The PDK used here is ASAP7 with modified .lib files: the timing, capacitance and power values were changed, while the .lef, .gds and wire RC files are unchanged. All results below are for the modified .lib, and differ from what the original PDK gives.

## config.mk

```make
export PLATFORM = asap7
export DESIGN_NAME = fb_arbiter_flat
export DESIGN_NICKNAME = d
export VERILOG_FILES = /design/src/rtl/fb_pkg.sv /design/src/rtl/fb_arbiter_if.sv /design/src/rtl/fb_wr_fifo.sv /design/src/rtl/fb_arbiter.sv /design/src/flat_wrapper.sv
export SDC_FILE = /design/constraint.sdc
export NUM_CORES = 1
export LEC_CHECK = 0
export BUFFER_PORTS_ARGS = -buffer_cell BUFx3_ASAP7_75t_R
export CAP_MARGIN = 20
export CELL_PAD_IN_SITES_DETAIL_PLACEMENT = 1
export CELL_PAD_IN_SITES_GLOBAL_PLACEMENT = 2
export CORE_ASPECT_RATIO = 1.75
export CORE_MARGIN = 1.5
export CORE_UTILIZATION = 37
export CORNER = TC
export DETAILED_ROUTE_END_ITERATION = 8
export PLACE_DENSITY_LB_ADDON = 0.1
export SYNTH_ARGS = -nofsm -noshare
export SYNTH_HDL_FRONTEND = slang
export SYNTH_HIERARCHICAL = 1
export SYNTH_MINIMUM_KEEP_SIZE = 0
export SYNTH_SLANG_ARGS = --single-unit
export TC_NLDM_LIB_FILES = /design/modified/asap7sc7p5t_AO_RVT_TT_nldm_211120.lib /design/modified/asap7sc7p5t_INVBUF_RVT_TT_nldm_220122.lib /design/modified/asap7sc7p5t_OA_RVT_TT_nldm_211120.lib /design/modified/asap7sc7p5t_SIMPLE_RVT_TT_nldm_211120.lib /design/modified/asap7sc7p5t_SEQ_RVT_TT_nldm_220123.lib
```

## constraint.sdc

```tcl
# times in ps, capacitances in fF
create_clock -name clk -period 230 [get_ports clk]
set_input_delay 11.5 -clock clk [delete_from_list [all_inputs] [get_ports clk]]
set_output_delay 11.5 -clock clk [all_outputs]
set_load 1 [all_outputs]
```

## src/rtl/fb_pkg.sv

```systemverilog
// Shared types and constants for the framebuffer arbiter slice.
// The video fetch, the host port and the RAM all use these widths.
package fb_pkg;

   localparam int ADDR_W = 15;
   localparam int DATA_W = 12;

   typedef logic [DATA_W-1:0] pixel_t;
   typedef logic [ADDR_W-1:0] fb_addr_t;

   typedef enum logic [1:0] {GNT_NONE, GNT_VID, GNT_RD, GNT_WR} grant_t;

   typedef struct packed {
      fb_addr_t addr;
      pixel_t   data;
   } wr_entry_t;

endpackage

```

## src/rtl/fb_arbiter_if.sv

```systemverilog
// Bundle of the video fetch, host write/read and RAM ports around fb_arbiter.
// Handshakes: a transfer happens on a rising edge where valid && ready; ready never depends on valid.
interface fb_arbiter_if
   import fb_pkg::*;
#(
   parameter int WQ_DEPTH = 4
);

   logic                        vid_req;
   fb_addr_t                    vid_addr;
   logic                        vid_rvalid;
   pixel_t                      vid_rdata;
   logic                        wr_valid;
   logic                        wr_ready;
   fb_addr_t                    wr_addr;
   pixel_t                      wr_data;
   logic                        rd_valid;
   logic                        rd_ready;
   fb_addr_t                    rd_addr;
   logic                        rd_rvalid;
   pixel_t                      rd_rdata;
   fb_addr_t                    mem_addr;
   logic                        mem_we;
   pixel_t                      mem_wdata;
   pixel_t                      mem_rdata;
   logic [$clog2(WQ_DEPTH):0]   wq_level;

   modport slave (
      input  vid_req, vid_addr, wr_valid, wr_addr, wr_data, rd_valid, rd_addr, mem_rdata,
      output vid_rvalid, vid_rdata, wr_ready, rd_ready, rd_rvalid, rd_rdata,
             mem_addr, mem_we, mem_wdata, wq_level
   );

   modport master (
      output vid_req, vid_addr, wr_valid, wr_addr, wr_data, rd_valid, rd_addr, mem_rdata,
      input  vid_rvalid, vid_rdata, wr_ready, rd_ready, rd_rvalid, rd_rdata,
             mem_addr, mem_we, mem_wdata, wq_level
   );

endinterface

```

## src/rtl/fb_wr_fifo.sv

```systemverilog
// Small synchronous FIFO for buffered host writes.
// Push is ignored when full and pop when empty; pointers wrap modulo DEPTH.
module fb_wr_fifo #(
   parameter int DEPTH = 4,
   parameter int W     = 27
) (
   input  logic                       clk,
   input  logic                       reset,
   input  logic                       push,
   input  logic [W-1:0]               din,
   input  logic                       pop,
   output logic [W-1:0]               dout,
   output logic                       full,
   output logic                       empty,
   output logic [$clog2(DEPTH):0]     level
);

   localparam int PW = $clog2(DEPTH);

   logic [W-1:0]  store [DEPTH];
   logic [PW-1:0] wptr;
   logic [PW-1:0] rptr;
   logic [PW:0]   count;
   logic          push_ok;
   logic          pop_ok;

   assign full    = (count == (PW+1)'(DEPTH));
   assign empty   = (count == '0);
   assign level   = count;
   assign dout    = store[rptr];
   assign push_ok = push && !full;
   assign pop_ok  = pop && !empty;

   always_ff @(posedge clk or negedge reset) begin
      if (!reset) begin
         wptr  <= '0;
         rptr  <= '0;
         count <= '0;
      end else begin
         if (push_ok) wptr <= wptr + 1'b1;
         if (pop_ok)  rptr <= rptr + 1'b1;
         case ({push_ok, pop_ok})
            2'b10:   count <= count + 1'b1;
            2'b01:   count <= count - 1'b1;
            default: count <= count;
         endcase
      end
   end

   // Storage carries no reset: entries are only visible through count.
   always_ff @(posedge clk) begin
      if (push_ok) store[wptr] <= din;
   end

endmodule

```

## src/rtl/fb_arbiter.sv

```systemverilog
// Fixed-priority arbiter sharing the single-port framebuffer RAM between
// video scanout (never stalled), host read-back and queued host writes.
module fb_arbiter
   import fb_pkg::*;
#(
   parameter int WQ_DEPTH = 4
) (
   input  logic         clk,
   input  logic         reset,
   fb_arbiter_if.slave  bus
);

   grant_t    grant;
   wr_entry_t head;
   logic      full;
   logic      empty;
   logic      pop;
   fb_addr_t  last_addr;
   logic      vid_rvalid_q;
   logic      rd_rvalid_q;

   fb_wr_fifo #(
      .DEPTH (WQ_DEPTH),
      .W     ($bits(wr_entry_t))
   ) u_wq (
      .clk   (clk),
      .reset (reset),
      .push  (bus.wr_valid && !full),
      .din   ({bus.wr_addr, bus.wr_data}),
      .pop   (pop),
      .dout  (head),
      .full  (full),
      .empty (empty),
      .level (bus.wq_level)
   );

   // Reads wait for an empty queue so they always observe earlier host writes.
   always_comb begin
      grant = GNT_NONE;
      if (bus.vid_req)                 grant = GNT_VID;
      else if (bus.rd_valid && empty)  grant = GNT_RD;
      else if (!empty)                 grant = GNT_WR;
   end

   assign pop = (grant == GNT_WR);

   always_comb begin
      bus.mem_addr = last_addr;
      bus.mem_we   = 1'b0;
      case (grant)
         GNT_VID: bus.mem_addr = bus.vid_addr;
         GNT_RD:  bus.mem_addr = bus.rd_addr;
         GNT_WR: begin
            bus.mem_addr = head.addr;
            bus.mem_we   = 1'b1;
         end
         default: bus.mem_addr = last_addr;
      endcase
   end

   assign bus.mem_wdata = head.data;
   assign bus.wr_ready  = !full;
   assign bus.rd_ready  = !bus.vid_req && empty;

   always_ff @(posedge clk or negedge reset) begin
      if (!reset) begin
         last_addr    <= '0;
         vid_rvalid_q <= 1'b0;
         rd_rvalid_q  <= 1'b0;
      end else begin
         last_addr    <= bus.mem_addr;
         vid_rvalid_q <= (grant == GNT_VID);
         rd_rvalid_q  <= (grant == GNT_RD);
      end
   end

   // RAM read data already carries the one-cycle latency; just steer the valids.
   assign bus.vid_rvalid = vid_rvalid_q;
   assign bus.rd_rvalid  = rd_rvalid_q;
   assign bus.vid_rdata  = bus.mem_rdata;
   assign bus.rd_rdata   = bus.mem_rdata;

endmodule

```

## src/flat_wrapper.sv

```systemverilog
// flat-port wrapper written by rule: the top's interface ports become plain ports
module fb_arbiter_flat import fb_pkg::*;
#(
   parameter int WQ_DEPTH = 4
)
  (clk, reset, bus_vid_req, bus_vid_addr, bus_wr_valid, bus_wr_addr, bus_wr_data, bus_rd_valid, bus_rd_addr, bus_mem_rdata, bus_vid_rvalid, bus_vid_rdata, bus_wr_ready, bus_rd_ready, bus_rd_rvalid, bus_rd_rdata, bus_mem_addr, bus_mem_we, bus_mem_wdata, bus_wq_level);
  fb_arbiter_if #(.WQ_DEPTH(WQ_DEPTH)) bus_i ();
  input  logic clk;
  input  logic reset;
  input wire logic [$bits(bus_i.vid_req)-1:0] bus_vid_req;
  input wire logic [$bits(bus_i.vid_addr)-1:0] bus_vid_addr;
  input wire logic [$bits(bus_i.wr_valid)-1:0] bus_wr_valid;
  input wire logic [$bits(bus_i.wr_addr)-1:0] bus_wr_addr;
  input wire logic [$bits(bus_i.wr_data)-1:0] bus_wr_data;
  input wire logic [$bits(bus_i.rd_valid)-1:0] bus_rd_valid;
  input wire logic [$bits(bus_i.rd_addr)-1:0] bus_rd_addr;
  input wire logic [$bits(bus_i.mem_rdata)-1:0] bus_mem_rdata;
  output wire logic [$bits(bus_i.vid_rvalid)-1:0] bus_vid_rvalid;
  output wire logic [$bits(bus_i.vid_rdata)-1:0] bus_vid_rdata;
  output wire logic [$bits(bus_i.wr_ready)-1:0] bus_wr_ready;
  output wire logic [$bits(bus_i.rd_ready)-1:0] bus_rd_ready;
  output wire logic [$bits(bus_i.rd_rvalid)-1:0] bus_rd_rvalid;
  output wire logic [$bits(bus_i.rd_rdata)-1:0] bus_rd_rdata;
  output wire logic [$bits(bus_i.mem_addr)-1:0] bus_mem_addr;
  output wire logic [$bits(bus_i.mem_we)-1:0] bus_mem_we;
  output wire logic [$bits(bus_i.mem_wdata)-1:0] bus_mem_wdata;
  output wire logic [$bits(bus_i.wq_level)-1:0] bus_wq_level;
  assign bus_i.vid_req = bus_vid_req;
  assign bus_i.vid_addr = bus_vid_addr;
  assign bus_i.wr_valid = bus_wr_valid;
  assign bus_i.wr_addr = bus_wr_addr;
  assign bus_i.wr_data = bus_wr_data;
  assign bus_i.rd_valid = bus_rd_valid;
  assign bus_i.rd_addr = bus_rd_addr;
  assign bus_i.mem_rdata = bus_mem_rdata;
  assign bus_vid_rvalid = bus_i.vid_rvalid;
  assign bus_vid_rdata = bus_i.vid_rdata;
  assign bus_wr_ready = bus_i.wr_ready;
  assign bus_rd_ready = bus_i.rd_ready;
  assign bus_rd_rvalid = bus_i.rd_rvalid;
  assign bus_rd_rdata = bus_i.rd_rdata;
  assign bus_mem_addr = bus_i.mem_addr;
  assign bus_mem_we = bus_i.mem_we;
  assign bus_mem_wdata = bus_i.mem_wdata;
  assign bus_wq_level = bus_i.wq_level;
  fb_arbiter #(.WQ_DEPTH(WQ_DEPTH)) u_core (.clk(clk), .reset(reset), .bus(bus_i));
endmodule
```

## asap7_excerpts/config.mk

```make
# Some lines of asap7/config.mk
# A value set with ?= is a default, which the design's own settings replace.
export DONT_USE_CELLS          = *x1p*_ASAP7* *xp*_ASAP7*
export DONT_USE_CELLS          += SDF* ICG*
export MIN_ROUTING_LAYER       ?= M2
export MIN_CLK_ROUTING_LAYER   ?= M4
export MAX_ROUTING_LAYER       ?= M7
```

## asap7_excerpts/tech.lef

```lef
# Some lines of asap7/lef/asap7_tech_1x_201209.lef
LAYER M2
  TYPE ROUTING ;
  DIRECTION HORIZONTAL ;
  WIDTH 0.018 ;
  PITCH 0.045 0.036 ;
END M2
LAYER M3
  TYPE ROUTING ;
  DIRECTION VERTICAL ;
  PITCH 0.036 ;
  WIDTH 0.018 ;
END M3
LAYER M4
  TYPE ROUTING ;
  DIRECTION HORIZONTAL ;
  PITCH 0.048 ;
  WIDTH 0.024 ;
END M4
LAYER M5
  TYPE ROUTING ;
  DIRECTION VERTICAL ;
  PITCH 0.048 ;
  WIDTH 0.024 ;
END M5
LAYER M6
  TYPE ROUTING ;
  DIRECTION HORIZONTAL ;
  PITCH 0.064 ;
  WIDTH 0.032 ;
END M6
LAYER M7
  TYPE ROUTING ;
  DIRECTION VERTICAL ;
  PITCH 0.064 ;
  WIDTH 0.032 ;
  TYPE ROUTING ;
  DIRECTION VERTICAL ;
END M7
# Some lines of asap7/lef/asap7sc7p5t_28_R_1x_220121a.lef
SITE asap7sc7p5t
  CLASS CORE ;
  SIZE 0.054 BY 0.270 ;
END asap7sc7p5t
```

## asap7_excerpts/setRC.tcl

```tcl
# Some lines of asap7/setRC.tcl
# Resistance in kohm and capacitance in fF, per um of wire. Final timing uses extracted values instead.
set_layer_rc -layer M2 -resistance 4.62311E-02 -capacitance 1.84542E-01
set_layer_rc -layer M3 -resistance 3.63251E-02 -capacitance 1.53955E-01
set_layer_rc -layer M4 -resistance 2.03083E-02 -capacitance 1.89434E-01
set_layer_rc -layer M5 -resistance 1.93005E-02 -capacitance 1.71593E-01
set_layer_rc -layer M6 -resistance 1.18619E-02 -capacitance 1.76146E-01
set_layer_rc -layer M7 -resistance 1.25311E-02 -capacitance 1.47030E-01
set_wire_rc -signal -resistance 3.23151E-02 -capacitance 1.73323E-01
set_wire_rc -clock -resistance 5.13971E-02 -capacitance 1.44549E-01
```

## asap7_excerpts/modified/cells.lib

```liberty
/* modified .lib (not the original values) */
/* Excerpt of the modified library that the flow read. Cells: for some kinds of gate, the type with
   the most total area after synthesis of run 1. It also covers part of the worst setup path after
   layout of run 1. Some of that path's arcs have their delay table, with only the index points near
   the path's slews and loads. Where several tables fit an arc's edges, the slowest sets its delay;
   tables that set no delay on this path are left out. Further tables are examples, with their first
   few index points only. All files have the units and conditions of the first. Other cells,
   attributes and tables are omitted. */
/* /design/modified/asap7sc7p5t_AO_RVT_TT_nldm_211120.lib (modified) */
library (asap7sc7p5t_AO_RVT_TT_nldm_211120) {
  delay_model : table_lookup;
  capacitive_load_unit (1,ff);
  leakage_power_unit : "1pW";
  time_unit : "1ps";
  voltage_unit : "1V";
  nom_voltage : 0.7;
  lu_table_template (delay_template_7x7_x1) {
    variable_1 : input_net_transition;
    variable_2 : total_output_net_capacitance;
  }
  power_lut_template (power_template_7x7_x1) {
    variable_1 : input_transition_time;
    variable_2 : total_output_net_capacitance;
  }
  cell (AO21x1_ASAP7_75t_R) {
    area : 0.08748;
    leakage_power () {
      value : 191.706;
    }
    pin (Y) {
      direction : output;
      function : "(A1 * A2) + (B)";
      timing () {
        related_pin : "A2";
        timing_sense : positive_unate;
        timing_type : combinational;
        cell_rise (delay_template_7x7_x1) {
          index_1 ("5, 10");
          index_2 ("0.72, 1.44");
          values ( \
            "12.7709, 15.2799", \
            "13.9302, 16.4341" \
          );
        }
      }
      internal_power () {
        related_pin : "B";
        when : "(!A1 * !A2)";
        rise_power (power_template_7x7_x1) {
          index_1 ("5, 10, 20");
          index_2 ("0.72, 1.44, 2.88");
          values ( \
            "0.0646861, 0.0672806, 0.0694048", \
            "0.0620237, 0.0644717, 0.0666739", \
            "0.059415, 0.0614782, 0.0642573" \
          );
        }
      }
    }
    pin (A1) {
      direction : input;
      capacitance : 0.405898;
    }
    pin (A2) {
      direction : input;
      capacitance : 0.416115;
    }
    pin (B) {
      direction : input;
      capacitance : 0.416638;
    }
  }
  cell (AO22x1_ASAP7_75t_R) {
    area : 0.13122;
    pin (Y) {
      direction : output;
      function : "(A1 * A2) + (B1 * B2)";
      timing () {
        related_pin : "A2";
        timing_sense : positive_unate;
        timing_type : combinational;
        when : "(A1 * !B1 * B2)";
        cell_rise (delay_template_7x7_x1) {
          index_1 ("5, 10");
          index_2 ("0.72, 1.44");
          values ( \
            "16.297, 19.0584", \
            "17.4394, 20.1962" \
          );
        }
      }
    }
    pin (A1) {
      direction : input;
      capacitance : 0.272499;
    }
    pin (A2) {
      direction : input;
      capacitance : 0.29826;
    }
    pin (B1) {
      direction : input;
      capacitance : 0.28976;
    }
    pin (B2) {
      direction : input;
      capacitance : 0.309113;
    }
  }
}
/* /design/modified/asap7sc7p5t_INVBUF_RVT_TT_nldm_220122.lib (modified) */
library (asap7sc7p5t_INVBUF_RVT_TT_nldm_211120) {
  lu_table_template (delay_template_7x7_x1) {
    variable_1 : input_net_transition;
    variable_2 : total_output_net_capacitance;
  }
  power_lut_template (power_template_7x7_x1) {
    variable_1 : input_transition_time;
    variable_2 : total_output_net_capacitance;
  }
  cell (BUFx12f_ASAP7_75t_R) {
    area : 0.26244;
    pin (Y) {
      direction : output;
      function : "A";
      timing () {
        related_pin : "A";
        timing_sense : positive_unate;
        timing_type : combinational;
        cell_fall (delay_template_7x7_x1) {
          index_1 ("10, 20");
          index_2 ("5.76, 11.52");
          values ( \
            "15.4032, 17.4151", \
            "18.3791, 20.3836" \
          );
        }
      }
    }
    pin (A) {
      direction : input;
      capacitance : 1.73373;
    }
  }
  cell (BUFx3_ASAP7_75t_R) {
    area : 0.08748;
    leakage_power () {
      value : 358.113;
    }
    pin (Y) {
      direction : output;
      function : "A";
      internal_power () {
        related_pin : "A";
        rise_power (power_template_7x7_x1) {
          index_1 ("5, 10");
          index_2 ("1.44, 2.88, 5.76");
          values ( \
            "0.155874, 0.162396, 0.169414", \
            "0.153295, 0.159218, 0.166176" \
          );
        }
      }
    }
    pin (A) {
      direction : input;
      capacitance : 0.465897;
    }
  }
  cell (INVx1_ASAP7_75t_R) {
    area : 0.04374;
    leakage_power () {
      value : 89.5279;
    }
    pin (Y) {
      direction : output;
      function : "!A";
      timing () {
        related_pin : "A";
        timing_sense : negative_unate;
        timing_type : combinational;
        cell_rise (delay_template_7x7_x1) {
          index_1 ("5, 10");
          index_2 ("0.72, 1.44, 2.88");
          values ( \
            "5.18036, 7.38094, 11.6816", \
            "6.52452, 8.71193, 12.9847" \
          );
        }
      }
    }
    pin (A) {
      direction : input;
      capacitance : 0.564134;
    }
  }
}
/* /design/modified/asap7sc7p5t_OA_RVT_TT_nldm_211120.lib (modified) */
library (asap7sc7p5t_OA_RVT_TT_nldm_211120) {
  lu_table_template (delay_template_7x7_x1) {
    variable_1 : input_net_transition;
    variable_2 : total_output_net_capacitance;
  }
  cell (OA211x2_ASAP7_75t_R) {
    area : 0.11664;
    leakage_power () {
      value : 141.017;
    }
    pin (Y) {
      direction : output;
      function : "(A1 * B * C) + (A2 * B * C)";
    }
    pin (A1) {
      direction : input;
      capacitance : 0.356307;
    }
    pin (A2) {
      direction : input;
      capacitance : 0.377343;
    }
    pin (B) {
      direction : input;
      capacitance : 0.287483;
    }
    pin (C) {
      direction : input;
      capacitance : 0.295251;
    }
  }
  cell (OA21x2_ASAP7_75t_R) {
    area : 0.10206;
    pin (Y) {
      direction : output;
      function : "(A1 * B) + (A2 * B)";
      timing () {
        related_pin : "B";
        timing_sense : positive_unate;
        timing_type : combinational;
        when : "(A1 * !A2)";
        cell_rise (delay_template_7x7_x1) {
          index_1 ("5, 10");
          index_2 ("1.44, 2.88, 5.76");
          values ( \
            "14.6012, 17.0652, 21.3393", \
            "15.3722, 17.8351, 22.1184" \
          );
        }
      }
    }
    pin (A1) {
      direction : input;
      capacitance : 0.404919;
    }
    pin (A2) {
      direction : input;
      capacitance : 0.42697;
    }
    pin (B) {
      direction : input;
      capacitance : 0.418037;
    }
  }
}
/* /design/modified/asap7sc7p5t_SIMPLE_RVT_TT_nldm_211120.lib (modified) */
library (asap7sc7p5t_SIMPLE_RVT_TT_nldm_211120) {
  lu_table_template (delay_template_7x7_x1) {
    variable_1 : input_net_transition;
    variable_2 : total_output_net_capacitance;
  }
  cell (AND3x1_ASAP7_75t_R) {
    area : 0.08748;
    leakage_power () {
      value : 176.33;
    }
    pin (Y) {
      direction : output;
      function : "(A * B * C)";
      timing () {
        related_pin : "A";
        timing_sense : positive_unate;
        timing_type : combinational;
        cell_rise (delay_template_7x7_x1) {
          index_1 ("5, 10, 20");
          index_2 ("0.72, 1.44");
          values ( \
            "13.799, 16.1819", \
            "14.6154, 17.0281", \
            "16.421, 18.7644" \
          );
        }
      }
    }
    pin (A) {
      direction : input;
      capacitance : 0.460009;
    }
    pin (B) {
      direction : input;
      capacitance : 0.431352;
    }
    pin (C) {
      direction : input;
      capacitance : 0.430786;
    }
  }
  cell (NAND2x1_ASAP7_75t_R) {
    area : 0.08748;
    leakage_power () {
      value : 138.678;
    }
    pin (Y) {
      direction : output;
      function : "(!A) + (!B)";
      timing () {
        related_pin : "A";
        timing_sense : negative_unate;
        timing_type : combinational;
        cell_rise (delay_template_7x7_x1) {
          index_1 ("5, 10");
          index_2 ("0.72, 1.44");
          values ( \
            "5.49986, 7.07089", \
            "6.40902, 8.03162" \
          );
        }
      }
    }
    pin (A) {
      direction : input;
      capacitance : 0.742637;
    }
    pin (B) {
      direction : input;
      capacitance : 0.742748;
    }
  }
  cell (NOR2x1_ASAP7_75t_R) {
    area : 0.08748;
    leakage_power () {
      value : 138.686;
    }
    pin (Y) {
      direction : output;
      function : "(!A * !B)";
      timing () {
        related_pin : "A";
        timing_sense : negative_unate;
        timing_type : combinational;
        cell_rise (delay_template_7x7_x1) {
          index_1 ("5, 10");
          index_2 ("0.72, 1.44, 2.88");
          values ( \
            "7.69181, 10.017, 14.5977", \
            "8.93795, 11.2815, 15.886" \
          );
        }
      }
    }
    pin (A) {
      direction : input;
      capacitance : 0.690938;
    }
    pin (B) {
      direction : input;
      capacitance : 0.701854;
    }
  }
  cell (OR3x1_ASAP7_75t_R) {
    area : 0.08748;
    leakage_power () {
      value : 181.767;
    }
    pin (Y) {
      direction : output;
      function : "(A) + (B) + (C)";
      timing () {
        related_pin : "A";
        timing_sense : positive_unate;
        timing_type : combinational;
        cell_rise (delay_template_7x7_x1) {
          index_1 ("5, 10");
          index_2 ("0.72, 1.44");
          values ( \
            "9.71243, 11.9464", \
            "10.9357, 13.1655" \
          );
        }
      }
    }
    pin (A) {
      direction : input;
      capacitance : 0.467292;
    }
    pin (B) {
      direction : input;
      capacitance : 0.436919;
    }
    pin (C) {
      direction : input;
      capacitance : 0.437145;
    }
  }
  cell (TIEHIx1_ASAP7_75t_R) {
    area : 0.04374;
    leakage_power () {
      value : 1.42047;
    }
    pin (H) {
      direction : output;
      function : "1";
    }
  }
  cell (XNOR2x2_ASAP7_75t_R) {
    area : 0.16038;
    leakage_power () {
      value : 439.959;
    }
    pin (Y) {
      direction : output;
      function : "(A * B) + (!A * !B)";
      timing () {
        related_pin : "A";
        timing_sense : positive_unate;
        timing_type : combinational;
        when : "B";
        cell_rise (delay_template_7x7_x1) {
          index_1 ("5, 10, 20");
          index_2 ("1.44, 2.88");
          values ( \
            "18.3222, 21.4143", \
            "19.2882, 22.3799", \
            "21.1692, 24.2507" \
          );
        }
      }
    }
    pin (A) {
      direction : input;
      capacitance : 0.710038;
    }
    pin (B) {
      direction : input;
      capacitance : 0.686454;
    }
  }
}
/* /design/modified/asap7sc7p5t_SEQ_RVT_TT_nldm_220123.lib (modified) */
library (asap7sc7p5t_SEQ_RVT_TT_nldm_220123) {
  lu_table_template (delay_template_7x7) {
    variable_1 : input_net_transition;
    variable_2 : total_output_net_capacitance;
  }
  power_lut_template (passive_power_template_7x1) {
    variable_1 : input_transition_time;
  }
  cell (DFFASRHQNx1_ASAP7_75t_R) {
    area : 0.37908;
    pin (QN) {
      direction : output;
      function : "IQN";
      timing () {
        related_pin : "CLK";
        timing_sense : non_unate;
        timing_type : rising_edge;
        cell_fall (delay_template_7x7) {
          index_1 ("5, 10");
          index_2 ("0.72, 1.44, 2.88");
          values ( \
            "28.774, 31.9732, 36.9689", \
            "29.7153, 32.9218, 37.92" \
          );
        }
      }
    }
    pin (CLK) {
      direction : input;
      capacitance : 0.402722;
    }
    pin (D) {
      direction : input;
      capacitance : 0.488661;
    }
    pin (RESETN) {
      direction : input;
      capacitance : 0.643617;
    }
    pin (SETN) {
      direction : input;
      capacitance : 0.939122;
    }
    ff (IQN,IQNN) {
      clear : "!SETN";
      clocked_on : "CLK";
      next_state : "!D";
      preset : "!RESETN";
    }
  }
  cell (DFFHQNx1_ASAP7_75t_R) {
    area : 0.2916;
    leakage_power () {
      value : 365.282;
    }
    pin (QN) {
      direction : output;
      function : "IQN";
    }
    pin (CLK) {
      direction : input;
      capacitance : 0.41302;
      internal_power () {
        when : "(!D * !QN)";
        fall_power (passive_power_template_7x1) {
          index_1 ("5, 10");
          values ( \
            "0.321349, 0.319427" \
          );
        }
      }
    }
    pin (D) {
      direction : input;
      capacitance : 0.486175;
    }
    ff (IQN,IQNN) {
      clocked_on : "CLK";
      next_state : "!D";
    }
  }
}
```

Results with the modified .lib:
== The excerpt's cells in the synthesized netlist of run 1 ==
{| class="wikitable"
|+ Cells by type
! cell !! number !! area (sq um)
|-
| DFFHQNx1 || 108 || 31.493
|-
| AO21x1 || 142 || 12.422
|-
| DFFASRHQNx1 || 24 || 9.098
|-
| BUFx3 || 91 || 7.961
|-
| NOR2x1 || 91 || 7.961
|-
| NAND2x1 || 56 || 4.899
|-
| OA211x2 || 31 || 3.616
|-
| OA21x2 || 34 || 3.470
|-
| INVx1 || 75 || 3.280
|-
| AND3x1 || 31 || 2.712
|-
| BUFx12f || 8 || 2.100
|-
| AO22x1 || 9 || 1.181
|-
| XNOR2x2 || 4 || 0.642
|-
| OR3x1 || 4 || 0.350
|-
| TIEHIx1 || 2 || 0.087
|-
| other types (13) || 170 || 17.204
|-
| total || 880 || 108.475
|}

== Slew, load and delay along the final worst setup path of run 1 ==
With extracted wires. A load is pins plus wire; the timer also models wire resistance, so a delay can differ from the table's value at that load.

* Path kind: register to output
* Clock arrival at the launching flip-flop: 57.0 ps

{| class="wikitable"
|+ Arc by arc
! cell !! arc !! edge in and out !! input wire delay (ps) !! input transition (ps) !! fanout !! load (fF) !! cell delay (ps) !! arrival at the output (ps)
|-
| DFFASRHQNx1 || CLK->QN || rise->fall || 0.0 || 9.0 || 2 || 1.71 || 33.6 || 90.6
|-
| BUFx6f || A->Y || fall->fall || 0.2 || 16.6 || 5 || 6.25 || 18.9 || 109.7
|-
| BUFx12f || A->Y || fall->fall || 0.5 || 10.6 || 6 || 6.51 || 15.2 || 125.4
|-
| BUFx6f || A->Y || fall->fall || 2.0 || 10.4 || 2 || 1.90 || 14.5 || 141.9
|-
| NAND2x1 || A->Y || fall->rise || 0.2 || 5.8 || 1 || 0.48 || 5.1 || 147.1
|-
| OA21x2 || B->Y || rise->rise || 0.0 || 5.7 || 1 || 1.00 || 13.9 || 161.1
|-
| AO21x1 || A2->Y || rise->rise || 0.1 || 6.9 || 1 || 0.45 || 12.3 || 173.5
|-
| AO22x1 || A2->Y || rise->rise || 0.0 || 7.0 || 1 || 0.48 || 15.8 || 189.4
|-
| AO221x1 || B1->Y || rise->rise || 0.0 || 8.1 || 2 || 1.40 || 20.9 || 210.3
|-
| BUFx3 || A->Y || rise->rise || 0.1 || 14.6 || 1 || 1.21 || 15.5 || 225.9
|}

* Arrival time: 226.0 ps
* Required time: 218.5 ps
* Path slack: -7.5 ps

Results with the modified .lib:
==> results of run 1 <==
## worst register-to-register path: stages (launching register included)
cell and delay, ps:
DFFASRHQNx1 39, NAND2x1 13, NOR2x1 11, INVx1 9, AND2x2 16, AND2x2 13
OA211x2 28, BUFx6f 25, NOR2x1 19, AO21x1 16, BUFx2 15
## logic make-up (layout without fill, tap and decap cells)
group,Yosys count,count (layout)
compound gates,233,233
xor+xnor,5,5
buf+inv,302,347
flops,132,132
other cells,2,24
simple gates,206,206
## area by class of cell
type	instances	area, sq um	area share
tap	166	4.841	0.04045
inverter	77	3.412	0.02851
tie	24	1.050	0.008772
multi-input combinational	444	42.18	0.3525
sequential	132	40.59	0.3392
clock inverter	8	0.5395	0.004508
timing repair buffer	239	20.57	0.1719
clock buffer	23	6.488	0.05422
## through the flow
stage / util / total power [mW] / TNS [ps] / hold slack (ps) / std cells
4_1_cts: 0.4128 / 3.117 / -114.9 / 0.1851 / 1110
3_5_place_dp: 0.3531 / 2.365 / 0 / 23.03 / 953
2_1_floorplan: - / 2.560 / 0 / -0.1393 / 902
3_3_place_gp: 0.3531 / 2.348 / 0 / 23.03 / 953
6_report: 0.4138 / 3.082 / -78.77 / 2.878 / 1113
5_1_grt: 0.4138 / 3.264 / -228.3 / 0.6216 / 1113
## sequential cells by signal, indices dropped and copies added, names as in the netlist
signal                 count
u_core/u_wq/wptr           2
u_core/bus.rd_rvalid       1
u_core/u_wq/rptr           2
u_core/u_wq/level          3
u_core/bus.vid_rvalid      1
u_core/u_wq/store        108
u_core/last_addr          15
## worst max-delay path by stage
stage / startpoint / to / slack (ps) / cells after the start
floorplan: u_core/u_wq/rptr[0]$_DFFE_PN0P_ / bus_mem_addr[11] / 40 / 9
global placement: u_core/u_wq/level[0]$_DFFE_PN0P_ / u_core/u_wq/store[1][15]$_DFFE_PP_ / 32 / 8
detailed placement: u_core/u_wq/rptr[1]$_DFFE_PN0P_ / bus_mem_addr[0] / 31 / 5
CTS: u_core/u_wq/rptr[0]$_DFFE_PN0P_ / bus_mem_addr[0] / -9 / 8
global route: u_core/u_wq/rptr[0]$_DFFE_PN0P_ / bus_mem_addr[5] / -18 / 9
finish: u_core/u_wq/rptr[0]$_DFFE_PN0P_ / bus_mem_addr[5] / -7 / 9
## cells in the mapped netlist, drive strengths merged, types with 6 or more instances
cell type and count:
OA211 31, NAND2 57, DFFHQN 108, OA22 6
OA21 34, DFFASRHQN 24, AO221 9, AO22 9
AND2 20, NOR2 91, AND3 32, INV 77
AO21 142, BUF 225
## power groups by stage
stage / Sequential (mW) / Combinational (mW) / Clock [mW]
6_report: 0.906 / 1.55 / 0.621
5_1_grt: 0.926 / 1.68 / 0.656
4_1_cts: 0.908 / 1.57 / 0.635
3_5_place_dp: 0.928 / 1.44 / 0
3_3_place_gp: 0.923 / 1.42 / 0
2_1_floorplan: 0.888 / 1.67 / 0
## per-layer routing
layer	part of all wire	routed length (um)	up-vias
M1	-	-	2768
M2	0.40	933	3735
M3	0.52	1192	224
M4	0.054	126	67
M5	0.025	58	9
M6	0.00043	1	0
M7	0	0	-
## repair_timing
item	4_1_cts	5_1_grt
setup buffers	8	3
hold buffers	114	0
pin swaps	0	3
endpoints found under the setup margin	27	26
cloned	4	1
hold endpoints to repair	150	0
resized for setup	14	2
==> results.py, run 1 <==
metrics = {
    "floorplanning": {
        "die-area_sq_um": 408.9,
        "die-width_um": 15.94,
        "row_count": 83,
        "initial_utilization": 0.3751,
        "die-height_um": 25.65,
        "placeable_core_region_sq_um": 289.2,
        "ios": 133,
    },
    "cells_and_area": {
        "final_net_count": 1009,
        "layout_common_cells": "142 x AO21x1, 115 x BUFx2, 108 x DFFHQNx1",
        "synthToLayoutAreaGrowth_pct": 10.32,
        "number_of_inserted_diodes": 0,
        "most_frequent_standard_cell_in_the_layout_excluding_fill_and_tap_cells": "AO21x1",
        "nFillCells": 1792,
        "share_of_layout_cells_above_drive_strength_1": 0.3960,
        "post-route-cell-area_sq_um": 119.7,
    },
    "worst_setup_path": {
        "worstSetupEndpointType": "primary output",
        "slowest_delay_ps": 34,
        "critical_path.top_delay_family": "buffers and inverters",
        "cp_common_cell": "BUFx6f",
        "crit-reg2reg-capture": "u_core/u_wq/store[2][4]$_DFFE_PP_",
        "critical-path-slowest-cell": "DFFASRHQNx1",
        "crit_chain": "BUFx6f -> BUFx12f -> BUFx6f -> NAND2x1 -> OA21x2 -> AO21x1 -> AO22x1 -> AO221x1 -> BUFx3",
        "slack_of_the_worst_reg_to_reg_path_ps": 20,
        "critPathBufInv": 4,
        "worst_r2r_startpoint": "u_core/u_wq/level[0]$_DFFE_PN0P_",
        "path_class": "flip-flop to primary output",
        "timing.reg2reg.worst_path_depth": 10,
        "crit_fanout": 6,
        "cp-start-kind": "flip-flop",
        "critical_path_required_time_ps": 219,
        "worst-endpoint-arrival_ps": 226,
    },
    "hold_path": {
        "hold_depth": 4,
        "start_point_of_the_worst_min_delay_path": "bus_wr_data[2]",
        "timing.hold.worst.class": "input port to flip-flop",
        "min_to": "u_core/u_wq/store[3][2]$_DFFE_PP_",
    },
    "synth": {
        "cell_area_after_synthesis_sq_um": 108.5,
        "synth.lib_cells_used.distinct": 28,
        "synth_adder_area_share": 0,
        "cell_accounting_for_the_most_synthesized_area": "DFFHQNx1",
        "yosys.area_share.xor_xnor": 0.007392,
        "synth_flop_cell": "DFFHQNx1",
        "yosys_warnings": 34,
        "synth.area.top_cells": "DFFHQNx1 29%, AO21x1 11%, DFFASRHQNx1 8.4%",
        "synth_compound_area_frac": 0.2136,
        "synth_seq_cells": 132,
        "dominant_combinational_cell_family_by_area_after_synthesis": "buffers and inverters",
        "synth-async-reset-ratio": 0.1818,
        "synth_simple_gate_area_frac": 0.1677,
        "synthCells": 880,
        "synth_sequential_area_ratio": 0.3742,
        "syn_area_cell_sq_um": 0.1233,
        "synth_largest_type_area_fraction": 0.2903,
    },
    "cts": {
        "total_number_of_clock_tree_sinks": 132,
        "worstSkewPairLatency_ps": 58,
        "cts-root-to-sink-buffers": 2,
        "cts_htree_levels": 4,
        "cts_tree": "built",
        "clock-root-buffer": "BUFx8",
        "cts-buffers-inserted": 17,
        "cts.clk_slew.worst_paths_ps": 9,
    },
    "timing": {
        "min_period_over_period": 1.032,
        "layout_min_cycle_time_ps": 237.5,
        "clock.fmax_mhz": 4211,
        "report.final.setup_viol": 15,
        "max_slew_margin": 0.7148,
        "rsz0062_at_grt": "true",
        "final_critical_path_setup_slack_ps": -7.468,
        "timing_max_transition_violations_final": 0,
        "report.final.hold_viol_count": 0,
        "worst_margin_slew_ps": 91.25,
        "worst_setup_skew_after_layout_ps": 4.887,
    },
    "grt": {
        "grt_pass1_wl_mm": 3.594,
        "grt_pass1_vias": 7002,
        "global_route.usage.m3": 0.1498,
        "grt_overflow_total": 0,
        "grt_max_degree": 39,
        "grt.total_usage": 0.06917,
        "grt_most_used_layer": "M3",
        "m4_global_route_usage": 0.02112,
        "grt_util_m2": 0.1420,
    },
    "placed_design": {
        "detailed_place.area_sq_um": 102.1,
        "dp_hpwl_mm": 1.546,
        "routabilityCongestion": 0.5509,
        "io_buffer_count": 96,
        "pre_cts_ws_ps": 31.40,
    },
    "drt": {
        "remaining_drc_errors": 0,
        "routed_via_density": 6.112,
        "drt.antenna.violating_nets": 0,
        "drt-wirelength-per-cell_um": 2.077,
        "detail_route.first_pass.iterations": 4,
        "wl_mm": 2.312,
        "detail_route.iter0.violations": 163,
        "dr_total_vias": 6803,
    },
    "power": {
        "power.combinational.fraction": 0.504,
        "max-vdd-ir-drop_mv": 5.682,
        "power-per-cell-area_nw_per_um2": 25750,
        "switching_share": 0.3942,
        "netSwitchingPower_mw": 1.215,
        "sequentialPowerShare": 0.294,
        "internal-power_mw": 1.867,
        "p_clk_frac": 0.201,
        "leakagePower_nw": 158.2,
    },
    "run": {
        "drv_cap": 0,
    },
    "outcome": {
        "violated_checks": "setup timing",
        "run_status": "finished with violations",
    },
}
Note: power is estimated with default switching activity, not from simulation.
==> run 2: changes to the inputs <==
clock period = 240 ps   (was 230 ps; I/O delays follow)
Results with the modified .lib:
==> run 2 against run 1 <==
  * Core utilization about the same
  * Hold slack better by 0.14 ps
  * Wire length down 0.22%
  * Register-to-register slack improved by 7 ps
  * Setup slack improved by 7.9 ps
  * The run now ends clean
  * Die area unchanged
  * Global-route usage barely moved
  * Power down 4.1%
  * Sequential power decreased by 4.5%
  * Critical path type unchanged
  * Sequential share of layout area barely moved
  * Critical path depth down 1
  * Non-clock buffer count is 2 lower
==> results.py, run 2 (same netlist as run 1, synthesis figures left out) <==
metrics = {
    "outcome": {
        "run_status": "finished clean",
    },
    "worst_setup_path": {
        "worstSetupEndpointType": "primary output",
        "slack_of_the_worst_reg_to_reg_path_ps": 27,
        "crit_chain": "BUFx6f -> BUFx12f -> NAND2x1 -> OA211x2 -> AO21x1 -> AO22x1 -> AO221x1 -> BUFx3",
        "timing.reg2reg.worst_path_depth": 10,
        "slowest_delay_ps": 30,
        "worst_r2r_startpoint": "u_core/u_wq/level[0]$_DFFE_PN0P_",
        "path_class": "flip-flop to primary output",
        "critical_path.top_delay_family": "compound AO/OA/AOI/OAI gates",
        "critical-path-slowest-cell": "DFFASRHQNx1",
        "cp-start-kind": "flip-flop",
        "critical_path_required_time_ps": 228,
        "worst-endpoint-arrival_ps": 228,
        "crit_fanout": 8,
        "critPathBufInv": 3,
        "crit-reg2reg-capture": "u_core/u_wq/store[2][11]$_DFFE_PP_",
    },
    "power": {
        "sequentialPowerShare": 0.292,
        "power.combinational.fraction": 0.510,
        "leakagePower_nw": 157.9,
        "netSwitchingPower_mw": 1.180,
        "power-per-cell-area_nw_per_um2": 24710,
        "internal-power_mw": 1.775,
        "max-vdd-ir-drop_mv": 5.833,
        "power.total_mw": 2.956,
        "switching_share": 0.3993,
        "p_clk_frac": 0.198,
    },
    "timing": {
        "report.final.setup_viol": 0,
        "worst_setup_skew_after_layout_ps": 5.345,
        "clock.fmax_mhz": 4175,
        "layout_min_cycle_time_ps": 239.5,
        "final_critical_path_setup_slack_ps": 0.4537,
        "rsz0062_at_grt": "true",
        "worst_margin_slew_ps": 95.63,
        "report.final.hold_viol_count": 0,
        "max_slew_margin": 0.7012,
        "timing_max_transition_violations_final": 0,
        "min_period_over_period": 0.9981,
    },
    "cells_and_area": {
        "footprint_of_the_multi_input_gates_sq_um": 42.28,
        "share_of_layout_cells_above_drive_strength_1": 0.3953,
        "layout_common_cells": "142 x AO21x1, 113 x BUFx2, 108 x DFFHQNx1",
        "footprint_of_the_flip_flops_and_latches_sq_um": 40.59,
        "final_net_count": 1007,
        "most_frequent_standard_cell_in_the_layout_excluding_fill_and_tap_cells": "AO21x1",
        "largest_register_ff_count": 108,
        "synthToLayoutAreaGrowth_pct": 10.27,
        "post-route-cell-area_sq_um": 119.6,
        "number_of_inserted_diodes": 0,
        "nFillCells": 1820,
        "register_name_with_the_most_flops": "u_core/u_wq/store",
    },
    "cts": {
        "cts-root-to-sink-buffers": 2,
        "cts.clk_slew.worst_paths_ps": 9,
        "cts_tree": "built",
        "total_number_of_clock_tree_sinks": 132,
        "cts-buffers-inserted": 17,
        "worstSkewPairLatency_ps": 58,
        "clock-root-buffer": "BUFx8",
        "cts_htree_levels": 4,
    },
    "floorplanning": {
        "ios": 133,
        "die-height_um": 25.65,
        "initial_utilization": 0.3751,
        "placeable_core_region_sq_um": 289.2,
        "row_count": 83,
        "die-area_sq_um": 408.9,
        "die-width_um": 15.94,
    },
    "placed_design": {
        "detailed_place.area_sq_um": 102.1,
        "dp_hpwl_mm": 1.548,
        "io_buffer_count": 96,
        "pre_cts_ws_ps": 43.36,
        "routabilityCongestion": 0.5503,
    },
    "grt": {
        "grt.total_usage": 0.06894,
        "grt_overflow_total": 0,
        "grt_pass1_vias": 6864,
        "grt_pass1_wl_mm": 3.577,
        "grt_max_degree": 45,
    },
    "drt": {
        "routed_via_density": 6.079,
        "drt-wirelength-per-cell_um": 2.075,
        "detail_route.iter0.violations": 91,
        "detailroute.wirelength.m4_um": 132,
        "wl_m2_um": 914,
        "remaining_drc_errors": 0,
        "m3WireLength_mm": 1.202,
        "dr_total_vias": 6760,
        "drt.antenna.violating_nets": 0,
        "detail_route.first_pass.iterations": 4,
        "wl_mm": 2.307,
    },
    "hold_path": {
        "start_point_of_the_worst_min_delay_path": "bus_wr_data[3]",
        "hold_depth": 4,
        "timing.hold.worst.class": "input port to flip-flop",
        "min_to": "u_core/u_wq/store[0][3]$_DFFE_PP_",
    },
    "run": {
        "drv_cap": 0,
    },
}
==> run 2: changes by cell type in the layout (fill, tap and decap cells not counted), sizes merged <==
cell and delta:
BUF -6, INV +5
==> run 2: per-layer routing <==
metal,vias to the layer above,track usage,part of all wire
M7,-,0,0
M6,0,0.0006229,0.00043
M5,9,0.01945,0.024
M4,63,0.02386,0.057
M3,203,0.1489,0.52
M2,3720,0.1408,0.40
M1,2765,-,-
==> run 2: repair_timing <==
action | CTS | global route
setup buffers | 7 | 4
pin swaps | 0 | 6
hold buffers | 112 | 1
endpoints found under the hold margin | 150 | 1
gates cloned | 3 | 1
setup endpoints to repair | 27 | 14
gates resized for setup | 12 | 6
==> run 2: how the worst max path moves through the flow <==
stage / depth (start not counted) / from / slack [ps] / to
2_1_floorplan: 9 / u_core/u_wq/rptr[0]$_DFFE_PN0P_ / 50 / bus_mem_addr[11]
3_3_place_gp: 9 / u_core/u_wq/level[0]$_DFFE_PN0P_ / 48 / u_core/u_wq/store[2][9]$_DFFE_PP_
3_5_place_dp: 5 / u_core/u_wq/rptr[1]$_DFFE_PN0P_ / 43 / bus_mem_addr[0]
4_1_cts: 8 / u_core/u_wq/rptr[0]$_DFFE_PN0P_ / -0.6 / bus_mem_addr[0]
5_1_grt: 8 / u_core/u_wq/rptr[0]$_DFFE_PN0P_ / -9 / bus_mem_addr[11]
6_report: 8 / u_core/u_wq/rptr[0]$_DFFE_PN0P_ / 0.5 / bus_mem_addr[0]
==> run 2: layout make-up <==
cell class              instances  area share
clock buffers                  19     0.04827
clock inverters                13    0.008167
inverters                      77     0.02852
multi-input cells             444      0.3535
flip-flops and latches        132      0.3393
well taps                     166     0.04047
tie cells                      24    0.008776
repair buffers                237      0.1730
==> run 2: stage by stage <==
step	util	hold slack (ps)	setup TNS [ps]	cells
floorplan	-	0.3607	0	902
global placement	0.3530	24.03	0	952
detailed placement	0.3530	24.03	0	952
finish	0.4136	3.014	0	1112
CTS	0.4102	0.1402	-1.006	1106
global route	0.4136	0.4242	-68.72	1112
==> run 2: worst register-to-register path, stage by stage, from the launching register on <==
cell         delay, ps
DFFASRHQNx1         39
NAND2x1             14
NOR2x1              12
INVx1                9
AND2x2              16
AND2x2              13
OA211x2             19
BUFx3               30
NOR2x1              25
AO21x1              17
BUFx2               15
==> run 2: power groups by stage <==
stage / clock [mW] / combinational (mW) / sequential (mW)
finish: 0.584 / 1.51 / 0.865
global route: 0.621 / 1.63 / 0.884
CTS: 0.596 / 1.51 / 0.866
detailed placement: 0 / 1.38 / 0.884
global placement: 0 / 1.37 / 0.879
floorplan: 0 / 1.60 / 0.851
==> run 3: changes to the inputs <==
PLACE_DENSITY = 0.86   (was not set)
PLACE_DENSITY_LB_ADDON = not set   (was 0.1)
Results with the modified .lib:
==> run 3 against run 2 <==
  * The run now ends with hold timing, setup timing unresolved
  * Largest cell class unchanged
  * Via count up 0.47%
  * Flip-flop and latch count unchanged
  * Clock skew up 1.6 ps
  * Critical path type unchanged
  * Die area is the same
  * Design area up 0.71%
  * Setup slack got worse by 1.8 ps
  * Combinational power about the same
  * Largest power group unchanged
==> results.py, run 3 (same netlist as run 1, synthesis figures left out) <==
metrics = {
    "worst_setup_path": {
        "critical-path-slowest-cell": "DFFASRHQNx1",
        "crit_fanout": 7,
        "crit_chain": "BUFx6f -> BUFx12f -> NAND2x2 -> OA211x2 -> AO21x1 -> AO22x1 -> AO221x1 -> BUFx3",
        "slowest_delay_ps": 32,
        "cp-start-kind": "flip-flop",
        "worst-endpoint-arrival_ps": 229,
        "path_class": "flip-flop to primary output",
        "critical_path_required_time_ps": 228,
        "worstSetupEndpointType": "primary output",
    },
    "timing": {
        "final_critical_path_setup_slack_ps": -1.377,
        "report.final.setup_viol": 4,
        "max_slew_margin": 0.7102,
        "setup_total_negative_slack_ps": -3.797,
        "worst_margin_slew_ps": 92.73,
        "rsz0062_at_grt": "true",
        "final.hold.worst_slack_ps": -0.7471,
        "min_period_over_period": 1.006,
        "timing_max_transition_violations_final": 0,
        "layout_min_cycle_time_ps": 241.4,
        "clock.fmax_mhz": 4143,
        "report.final.hold_viol_count": 2,
        "worst_setup_skew_after_layout_ps": 6.993,
    },
    "placed_design": {
        "io_buffer_count": 96,
        "routabilityCongestion": 0.5452,
        "dp_hpwl_mm": 1.465,
        "post-place-cells": 953,
    },
    "drt": {
        "wl_m2_um": 844,
        "dr_total_vias": 6792,
        "drt-wirelength-per-cell_um": 1.999,
        "routed_via_density": 6.086,
        "detail_route.first_pass.iterations": 3,
        "m3WireLength_mm": 1.194,
        "drt.antenna.violating_nets": 0,
        "wl_mm": 2.231,
        "detail_route.iter0.violations": 117,
        "remaining_drc_errors": 0,
        "detailroute.wirelength.m4_um": 138,
    },
    "cells_and_area": {
        "footprint_of_the_multi_input_gates_sq_um": 42.24,
        "register_name_with_the_most_flops": "u_core/u_wq/store",
        "synthToLayoutAreaGrowth_pct": 11.05,
        "layout_common_cells": "142 x AO21x1, 116 x BUFx2, 108 x DFFHQNx1",
        "share_of_layout_cells_above_drive_strength_1": 0.3989,
        "footprint_of_the_flip_flops_and_latches_sq_um": 40.59,
        "number_of_inserted_diodes": 0,
        "final-instance-count-excl-fill": 1116,
        "nFillCells": 1827,
        "final_net_count": 1011,
        "largest_register_ff_count": 108,
        "most_frequent_standard_cell_in_the_layout_excluding_fill_and_tap_cells": "AO21x1",
    },
    "cts": {
        "cts-buffers-inserted": 17,
        "cts_tree": "built",
        "total_number_of_clock_tree_sinks": 132,
        "cts.clk_slew.worst_paths_ps": 10,
        "worstSkewPairLatency_ps": 60,
        "cts-root-to-sink-buffers": 2,
        "clock-root-buffer": "BUFx8",
        "cts_htree_levels": 4,
    },
    "power": {
        "p_clk_frac": 0.211,
        "max-vdd-ir-drop_mv": 6.482,
        "switching_share": 0.3918,
        "power.combinational.fraction": 0.500,
        "netSwitchingPower_mw": 1.173,
        "sequentialPowerShare": 0.289,
        "power.total_mw": 2.993,
        "internal-power_mw": 1.820,
        "power-per-cell-area_nw_per_um2": 24850,
        "leakagePower_nw": 159.9,
    },
    "outcome": {
        "run_status": "finished with violations",
        "violated_checks": "hold timing, setup timing",
    },
    "floorplanning": {
        "initial_utilization": 0.3751,
        "ios": 133,
        "placeable_core_region_sq_um": 289.2,
        "die-width_um": 15.94,
        "die-height_um": 25.65,
        "die-area_sq_um": 408.9,
        "row_count": 83,
    },
    "grt": {
        "grt_overflow_total": 0,
        "grt_pass1_vias": 6662,
        "grt_max_degree": 55,
        "grt.total_usage": 0.06532,
        "grt_pass1_wl_mm": 3.396,
    },
    "run": {
        "drv_cap": 0,
    },
    "hold_path": {
        "timing.hold.worst.class": "input port to async pin",
    },
}
==> run 3: cell count changes in the layout (fill, tap and decap cells not counted), sizes merged <==
cell | previous run | this run
BUF | 256 | 264
INV | 90 | 86
==> run 3: worst max-delay path, delay by kind of cell (launching register included) <==
family / cells / cell delay (ps)
flops: 1 / 32
simple gates: 1 / 4
compound gates: 4 / 79
buf+inv: 3 / 50
==> run 3: path summary, 6_finish.rpt <==
path | depth (start not counted) | endpoint | startpoint | slack [ps]
max | 8 | bus_mem_addr[4] | u_core/u_wq/rptr[0]$_DFFE_PN0P_ | -1
min in group clk | 4 | u_core/u_wq/store[2][0]$_DFFE_PP_ | bus_wr_data[0] | 2
min | 3 | u_core/u_wq/level[1]$_DFFE_PN0P_ | reset | -0.7
min reg2reg | 2 | u_core/u_wq/store[1][9]$_DFFE_PP_ | u_core/u_wq/store[1][9]$_DFFE_PP_ | 38
max reg2reg | 10 | u_core/u_wq/store[2][8]$_DFFE_PP_ | u_core/u_wq/level[0]$_DFFE_PN0P_ | 30
max in group asynchronous | 3 | u_core/u_wq/rptr[1]$_DFFE_PN0P_ | reset | 213
==> run 3: what timing repair did <==
action                                 CTS  global route
setup endpoints to repair               23            14
cloned                                   0             4
resized for setup                        6            18
setup buffers                            1            10
hold buffers                           116             0
pin swaps                                0             5
endpoints found under the hold margin  150             0
==> run 3: power by group through the flow <==
stage          logic, mW  clock network [mW]  registers [mW]
4_1_cts             1.45               0.643           0.867
5_1_grt             1.61               0.662           0.886
2_1_floorplan       1.60                   0           0.851
3_3_place_gp        1.37                   0           0.872
6_report            1.50               0.631           0.864
3_5_place_dp        1.38                   0           0.876
==> run 3: metal layers <==
metal | up-vias | share of wire | GRT usage
M2 | 3708 | 0.38 | 0.1255
M3 | 233 | 0.54 | 0.1466
M6 | 0 | 0 | 0
M4 | 78 | 0.062 | 0.02317
M7 | - | 0 | 0
M5 | 0 | 0.024 | 0.01926
M1 | 2773 | - | -
==> run 3: metrics by stage <==
| step | setup slack [ps] | cell area (sq um) | utilization |
|---|---|---|---|
| 2_1_floorplan | 49.96 | 109.4 | - |
| 3_3_place_gp | 43.92 | 102.0 | 0.3527 |
| 3_5_place_dp | 41.72 | 102.0 | 0.3527 |
| 4_1_cts | -2.608 | 118.3 | 0.4092 |
| 5_1_grt | -9.182 | 120.5 | 0.4165 |
| 6_report | -1.377 | 120.5 | 0.4165 |
==> run 3: area by class of cell <==
cell class,count,share of cell area
tap,166,0.04018
clock inverter,9,0.005810
tie,24,0.008715
sequential,132,0.3370
clock buffer,23,0.05713
timing repair buffer,241,0.1722
multi-input combinational,444,0.3506
inverter,77,0.02832
